`src/rtl/tcdm_mem_pkg.sv`:
```
// tcdm_mem_pkg: response type, LFSR constants and address-range helper for tcdm_mem_model
package tcdm_mem_pkg;
  localparam int TCDM_DW = 32;
  localparam int LFSR_W = 16;
  localparam logic [LFSR_W-1:0] LFSR_TAPS = 16'hB400;
  typedef struct packed {
    logic valid;
    logic opc;
    logic [TCDM_DW-1:0] rdata;
  } resp_t;
  function automatic logic addr_in_range(input logic [63:0] a, input logic [63:0] base, input logic [63:0] span);
    return (a >= base) && ((a - base) < span);
  endfunction
endpackage

```
`src/rtl/tcdm_stall_gen.sv`:
```
// tcdm_stall_gen: per-port pseudo-random grant stall, capped at MAX_STALL consecutive cycles
module tcdm_stall_gen import tcdm_mem_pkg::*; #(
  parameter int MAX_STALL = 7,
  parameter logic [LFSR_W-1:0] SEED = 16'hACE1
) (
  input  logic       clk,
  input  logic       rst_n,
  input  logic [7:0] i_stall_thr,
  input  logic       i_req,
  output logic       o_stall
);
  localparam int CW = ($clog2(MAX_STALL + 1) > 0) ? $clog2(MAX_STALL + 1) : 1;
  localparam logic [LFSR_W-1:0] SEED_NZ = (SEED == '0) ? 16'h0001 : SEED;
  logic [LFSR_W-1:0] r_lfsr;
  logic [CW-1:0] r_cnt;
  assign o_stall = (r_lfsr[7:0] < i_stall_thr) && (r_cnt < CW'(MAX_STALL));
  always_ff @(posedge clk or negedge rst_n) begin
    if (!rst_n) begin
      r_lfsr <= SEED_NZ;
      r_cnt  <= '0;
    end else begin
      r_lfsr <= (r_lfsr >> 1) ^ (r_lfsr[0] ? LFSR_TAPS : '0);
      r_cnt  <= (i_req && o_stall) ? r_cnt + 1'b1 : '0;
    end
  end
endmodule

```
`config.mk`:
```
export PLATFORM = asap7
export DESIGN_NAME = tcdm_stall_gen
export DESIGN_NICKNAME = d
export VERILOG_FILES = /design/src/rtl/tcdm_mem_pkg.sv /design/src/rtl/tcdm_stall_gen.sv
export SDC_FILE = /design/constraint.sdc
export NUM_CORES = 1
export LEC_CHECK = 0
export ABC_AREA = 1
export BUFFER_PORTS_ARGS = -buffer_cell BUFx2_ASAP7_75t_R
export CELL_PAD_IN_SITES_DETAIL_PLACEMENT = 2
export CELL_PAD_IN_SITES_GLOBAL_PLACEMENT = 2
export CORE_ASPECT_RATIO = 1.75
export CORE_MARGIN = 1
export CORE_UTILIZATION = 35
export CORNER = TC
export CTS_BUF_LIST = BUFx16f_ASAP7_75t_R
export DETAILED_ROUTE_END_ITERATION = 10
export PLACE_DENSITY = 0.8
export SLEW_MARGIN = 20
export SYNTH_ARGS = -nofsm -noshare
export SYNTH_HDL_FRONTEND = slang
export SYNTH_SLANG_ARGS = --single-unit
```
`constraint.sdc`:
```
# times in ps, capacitances in fF
create_clock -name clk -period 210 [get_ports clk]
set_input_delay 31.5 -clock clk [delete_from_list [all_inputs] [get_ports clk]]
set_output_delay 31.5 -clock clk [all_outputs]
set_load 2 [all_outputs]
```
==> results by group, run 1 <==
Outcome
  – Status: complete, but fails checks
  – Violated checks: negative setup slack

Finish
  – Ant diodes: 0
  – Ratio of cells with drive above 1 in the final layout: 0.308
  – Fin nets: 132
  – P&R area growth vs syn: 39.9%
  – Fillers: 230
  – Final cell count without fillers: 178
  – Area of the multi-input gates: 4.75 sq um
  – Area occupied by registers: 7.20 sq um

Worst setup path
  – Critical path arrival: 220 ps
  – Worst setup SP type: register
  – Reg-to-reg critical path endpoint: r_cnt[1]
  – Reg2reg start: r_lfsr[6]
  – Delay-heaviest family, CP: flip-flops
  – Critical Path Max Stage Delay: 61 ps
  – Crit Path Max Fanout: 2
  – Worst EP required: 179 ps
  – Worst setup EP type: primary output
  – Crit-path slowest cell: DFFASRHQNx1
  – Cell mode on critical path: NOR2x1
  – Reg2Reg Depth: 7
  – Crit-path cells: BUFx3, NOR2x1, NOR2x1, OAI21x1, NOR2x1, OAI21x1, INVx1, BUFx3
  – CP Class: reg -> out
  – Worst Path Buf+Inv: 3
  – Reg-to-reg slack, setup: -0.5 ps

STA
  – Final setup viols: 3
  – Final period util: 1.20
  – Final hold viol count: 0
  – Fmax: 3980 MHz
  – Hold slack: 5.75 ps
  – Fin worst setup slack: -41.2 ps
  – Minimum clock period: 251 ps
  – Fin Clk Skew: 1.71 ps
  – RSZ-0062 raised after global routing: true
  – Worst rel slew slack: 0.692
  – Worst slew pin tran: 98.5 ps
  – Fin Setup TNS: -42.0 ps
  – Pins over their slew limit: 0

Min path
  – Min-Delay Path Class: in -> async

Clocking
  – Post-cts hold buffer count: 0
  – Root buffer cell: BUFx16f
  – CTS sink cnt: 19
  – TritonCTS Buffers: 3
  – H-tree depth: 1
  – Deepest clock path buffer count: 2
  – Worst-Skew Late Latency: 36 ps
  – Clock-pin slew on the worst setup and hold paths: 10 ps
  – CTS tree: done

Yosys
  – Synth warnings: 1
  – Post-synth cell types: 16
  – Mean Syn Cell Area: 0.164 sq um
  – Register area share after synthesis: 0.565
  – Cells after Synth: 78
  – Synth Cell Area: 12.8 sq um
  – Yosys reg bits: 19

Drt
  – Drt drc: 0
  – Via Count: 757
  – Antenna Nets Post-Route: 0
  – Routed wire length: 218 microns
  – Iter 0 DRT Violations: 14
  – TritonRoute pass-1 iters: 2
  – Vias per inst: 4.25
  – WL/cell: 1.22 microns

GRT
  – Number of global-route vias before repair: 794
  – Aggregate global-route resource usage: 0.0494
  – First-pass GRT wire length: 375 microns
  – Pin count of the biggest net entering global routing: 20
  – GRT overflow: 0

Placement
  – DP HPWL: 180 microns
  – Placed insts: 173
  – Final GP Congestion: 0.499
  – IO buf count: 11

Floorplan
  – Die height: 9.99 microns
  – Core ar.: 35.5 sq um
  – Chip width: 6.56 microns
  – Io pins: 12
  – Starting Density: 0.359
  – Row Count: 29
  – Die area: 65.5 sq um

Power
  – PwrDens: 12,700 mW/mm^2
  – Worst VDD drop: 4.80 mV
  – Leak pwr: 11.7 nW

Flow run
  – Max-capacitance violation count: 0
[cell families after synthesis]
logic type | count (synthesis) | synth area share
other | 1 | 0.00343
DFF | 19 | 0.565
and+or+nand+nor | 24 | 0.186
xor gates and xnor gates | 10 | 0.126
AOI/OAI and AO/OA | 7 | 0.0606
buffers and inverters | 17 | 0.0594
[synthesized netlist by cell type]
cell | n | area share
AND2x2 | 1 | 0.0069
AOI21x1 | 1 | 0.0091
DFFASRHQNx1 | 19 | 0.56
NOR2x1 | 12 | 0.082
XOR2x2 | 5 | 0.063
INVx1 | 16 | 0.055
TIEHIx1 | 1 | 0.0034
AO21x1 | 1 | 0.0069
INVx2 | 1 | 0.0046
OA21x2 | 1 | 0.0080
OR3x1 | 1 | 0.0069
XNOR2x2 | 5 | 0.063
NOR3x1 | 3 | 0.038
NAND2x1 | 6 | 0.041
OAI21x1 | 4 | 0.037
NAND2x2 | 1 | 0.011
[per-stage QoR]
| stage | cell area (sq um) | util | worst slack [ps] | power [W] |
|---|---|---|---|---|
| final | 17.8 | 0.502 | -41.2 | 0.000226 |
| after detailed placement | 16.7 | 0.471 | -7.44 | 0.0000882 |
| after global placement | 16.7 | 0.471 | -2.50 | 0.0000875 |
| after global routing | 17.8 | 0.502 | -50.6 | 0.000234 |
| after CTS | 17.8 | 0.500 | -43.2 | 0.000229 |
| after floorplan | 13.5 | - | -9.59 | 0.0000779 |
[report_power, final]
| group | total, W | internal (W) | switching [W] |
|---|---|---|---|
| Combinational | 0.0000244 | 0.0000110 | 0.0000135 |
| Clock | 0.000139 | 0.0000996 | 0.0000392 |
| Sequential | 0.0000629 | 0.0000621 | 0.000000790 |
| Total | 0.000226 | 0.000173 | 0.0000535 |
[worst max-delay path by stage]
stage	start	end	slack, ps	depth (start not counted)
CTS	r_lfsr[7]	o_stall	-43	8
global placement	r_lfsr[7]	o_stall	-2	8
global route	r_lfsr[7]	o_stall	-51	8
finish	r_lfsr[6]	o_stall	-41	8
floorplan	r_lfsr[7]	o_stall	-10	6
detailed placement	r_lfsr[7]	o_stall	-7	8
[registers in the layout (all words and copies together), names as in the netlist]
register and cells:
r_cnt 3, r_lfsr 16
[cells in the final DEF, fill, tap and decap left out, drive strengths merged]
cell type and n:
XOR2 5, AOI21 1, AND2 1, XNOR2 5, NOR3 3, NAND2 7
OA21 1, BUF 23, OR3 1, OAI21 4, TIEHI 19, DFFASRHQN 19
AO21 1, NOR2 12, INV 18
[routing by layer]
layer	wire, microns	track usage	vias to the layer above
M7	0	0	-
M6	0	0	0
M5	15	0.0356	0
M4	8	0.0144	14
M3	128	0.110	23
M2	65	0.0794	429
M1	-	-	291
[cell type report]
type,count,share of cell area
tap,58,0.0948
multi-input combinational,41,0.266
tie,19,0.0466
clock inverter,1,0.00245
clock buffer,3,0.0539
inverter,17,0.0425
sequential,19,0.404
timing repair buffer,20,0.0899
[timing repair]
action	4_1_cts	5_1_grt
endpoints found under the hold margin	0	0
pin swaps	5	2
setup endpoints to repair	3	4
setup buffers	1	2
gates resized for setup	1	0
No activity file was read; power rests on OpenSTA's default activity.
==> run 2, diff against run 1 <==
--- a/config.mk
+++ b/config.mk
@@ -16,6 +16,7 @@
 export CTS_BUF_LIST = BUFx16f_ASAP7_75t_R
 export DETAILED_ROUTE_END_ITERATION = 10
 export PLACE_DENSITY = 0.8
+export SKIP_CTS_REPAIR_TIMING = 1
 export SLEW_MARGIN = 20
 export SYNTH_ARGS = -nofsm -noshare
 export SYNTH_HDL_FRONTEND = slang
==> run 2 against run 1 <==
Effect of this change: the run still ends with negative setup slack unresolved; cell area down 0.49%; global-route usage is essentially flat; die area unchanged; critical path type unchanged; clock power is essentially flat; maximum frequency barely moved; utilization down 0.25 points; routed wire length shrank 0.46%; total power is essentially flat; clock skew unchanged; non-clock buffer count fell by 1.
==> results by group, run 2 (synthesized netlist as in run 1, its figures left out) <==
Outcome
  – Status: complete, but fails checks (unchanged)
  – Violated checks: negative setup slack (unchanged)

Drt
  – WL M4: 8 microns (unchanged)
  – Routed wire length: 217 microns (was 218 microns)
  – Antenna Nets Post-Route: 0 (unchanged)
  – WL/cell: 1.23 microns (was 1.22 microns)
  – Via Count: 755 (was 757)
  – Iter 0 DRT Violations: 14 (unchanged)
  – M2 wire length: 64 microns (was 65 microns)
  – Vias per inst: 4.27 (was 4.25)
  – M3 wire length: 128 microns (unchanged)
  – TritonRoute pass-1 iters: 2 (unchanged)
  – Drt drc: 0 (unchanged)

Power
  – Tot Pwr: 0.000226 W (about the same)
  – Sw frac: 0.236 (was 0.237)
  – Worst VDD drop: 4.80 mV (about the same)
  – PwrDens: 12,700 mW/mm^2 (about the same)
  – Combinational Power Share: 0.108 (about the same)
  – Seq pwr share: 0.278 (about the same)
  – Sw Pwr: 0.0000535 W (about the same)
  – Cell Int Power: 0.000173 W (about the same)
  – Leak pwr: 11.5 nW (was 11.7 nW)
  – Clock power frac: 0.614 (about the same)

Finish
  – Layout Utilization: 0.500 (was 0.502)
  – Ratio of cells with drive above 1 in the final layout: 0.303 (was 0.308)
  – P&R area growth vs syn: 39.2% (was 39.9%)
  – Largest register FFs: 16 (unchanged)
  – Final cell count without fillers: 177 (was 178)
  – Fin nets: 131 (was 132)
  – Largest Register: r_lfsr (unchanged)
  – Most frequent cells in the layout: DFFASRHQNx1 (19), TIEHIx1 (19), INVx1 (17), NOR2x1 (12), BUFx2 (10) (was DFFASRHQNx1 (19), TIEHIx1 (19), INVx1 (17), NOR2x1 (12))
  – Ant diodes: 0 (unchanged)
  – Regs by FF count: r_lfsr x16, r_cnt x3 (unchanged)

Floorplan
  – Row Count: 29 (unchanged)
  – Starting Density: 0.359 (unchanged)
  – Io pins: 12 (unchanged)
  – Die area: 65.5 sq um (unchanged)
  – Die height: 9.99 microns (unchanged)
  – Chip width: 6.56 microns (unchanged)
  – Core ar.: 35.5 sq um (unchanged)

STA
  – Fmax: 3980 MHz (about the same)
  – Fin Setup TNS: -47.3 ps (was -42.0 ps)
  – Fin worst setup slack: -41.4 ps (was -41.2 ps)
  – Final hold viol count: 0 (unchanged)
  – Worst rel slew slack: 0.692 (about the same)
  – Worst slew pin tran: 98.5 ps (about the same)
  – Minimum clock period: 251 ps (about the same)
  – Pins over their slew limit: 0 (unchanged)
  – Final period util: 1.20 (about the same)
  – Final setup viols: 4 (was 3)
  – RSZ-0062 raised after global routing: true (unchanged)
  – Fin Clk Skew: 1.71 ps (unchanged)

GRT
  – GRT overflow: 0 (unchanged)
  – Pin count of the biggest net entering global routing: 20 (unchanged)
  – Aggregate global-route resource usage: 0.0489 (was 0.0494)
  – First-pass GRT wire length: 373 microns (was 375 microns)
  – Number of global-route vias before repair: 792 (was 794)

Clocking
  – CTS tree: done (unchanged)
  – CTS sink cnt: 19 (unchanged)
  – Clock-pin slew on the worst setup and hold paths: 10 ps (about the same)
  – Worst-Skew Late Latency: 36 ps (about the same)
  – Deepest clock path buffer count: 2 (unchanged)
  – H-tree depth: 1 (unchanged)
  – Root buffer cell: BUFx16f (unchanged)
  – TritonCTS Buffers: 3 (unchanged)

Worst setup path
  – Cell mode on critical path: NOR2x1 (unchanged)
  – Delay-heaviest family, CP: flip-flops (unchanged)
  – Critical path arrival: 220 ps (about the same)
  – Worst setup EP type: primary output (unchanged)
  – Worst setup SP type: register (unchanged)
  – Reg-to-reg slack, setup: -3 ps (was -0.5 ps)
  – Critical Path Max Stage Delay: 62 ps (was 61 ps)
  – Worst Path Buf+Inv: 3 (unchanged)
  – Crit-path cells: BUFx3, NOR2x1, NOR2x1, OAI21x1, NOR2x1, OAI21x1, INVx1, BUFx3 (unchanged)
  – Worst EP required: 179 ps (about the same)
  – CP Class: reg -> out (unchanged)
  – Crit-path slowest cell: DFFASRHQNx1 (unchanged)
  – Crit Path Max Fanout: 3 (was 2)

Flow run
  – Max-capacitance violation count: 0 (unchanged)

Min path
  – Min-Delay Path Class: in -> async (unchanged)

Placement
  – Placed insts: 173 (unchanged)
  – DP HPWL: 180 microns (unchanged)
  – IO buf count: 11 (unchanged)
  – Setup WS pre-CTS: -7.44 ps (unchanged)
  – Final GP Congestion: 0.499 (unchanged)
## run 2: layout make-up
| class | count | area [sq um] |
|---|---|---|
| repair buffers | 19 | 1.52 |
| flip-flops and latches | 19 | 7.20 |
| well taps | 58 | 1.69 |
| multi-input cells | 41 | 4.75 |
| tie cells | 19 | 0.831 |
| clock buffers | 3 | 0.962 |
| fillers | 230 | 17.8 |
| clock inverters | 1 | 0.0437 |
| inverters | 17 | 0.758 |
## run 2: final timing paths
path	from	endpoint	cells past startpoint
setup / recovery	r_lfsr[7]	o_stall	8
hold / removal	rst_n	r_lfsr[2]	1
max in group asynchronous	rst_n	r_lfsr[0]	1
min in group clk	i_req	r_cnt[0]	3
hold reg to reg	r_lfsr[8]	r_lfsr[7]	1
setup reg to reg	r_lfsr[7]	r_cnt[1]	7
## run 2: stage by stage
stage	hold WS [ps]	area, sq um
after detailed placement	46.9	16.7
after global routing	7.20	17.8
after floorplan	4.83	13.5
final	5.75	17.8
after global placement	46.9	16.7
after CTS	7.15	17.7
## run 2: metal layers
metal | share of wire | up-vias | GRT usage
M2 | 0.29 | 429 | 0.0788
M7 | 0 | - | 0
M6 | 0 | 0 | 0
M1 | - | 289 | -
M4 | 0.037 | 14 | 0.0150
M5 | 0.069 | 0 | 0.0356
M3 | 0.59 | 23 | 0.108
## run 2: power groups by stage
stage | combinational [W] | sequential (W) | clock, W
2_1_floorplan | 0.0000133 | 0.0000646 | 0
3_3_place_gp | 0.0000236 | 0.0000639 | 0
3_5_place_dp | 0.0000242 | 0.0000640 | 0
4_1_cts | 0.0000243 | 0.0000630 | 0.000141
5_1_grt | 0.0000259 | 0.0000630 | 0.000145
6_report | 0.0000244 | 0.0000629 | 0.000139
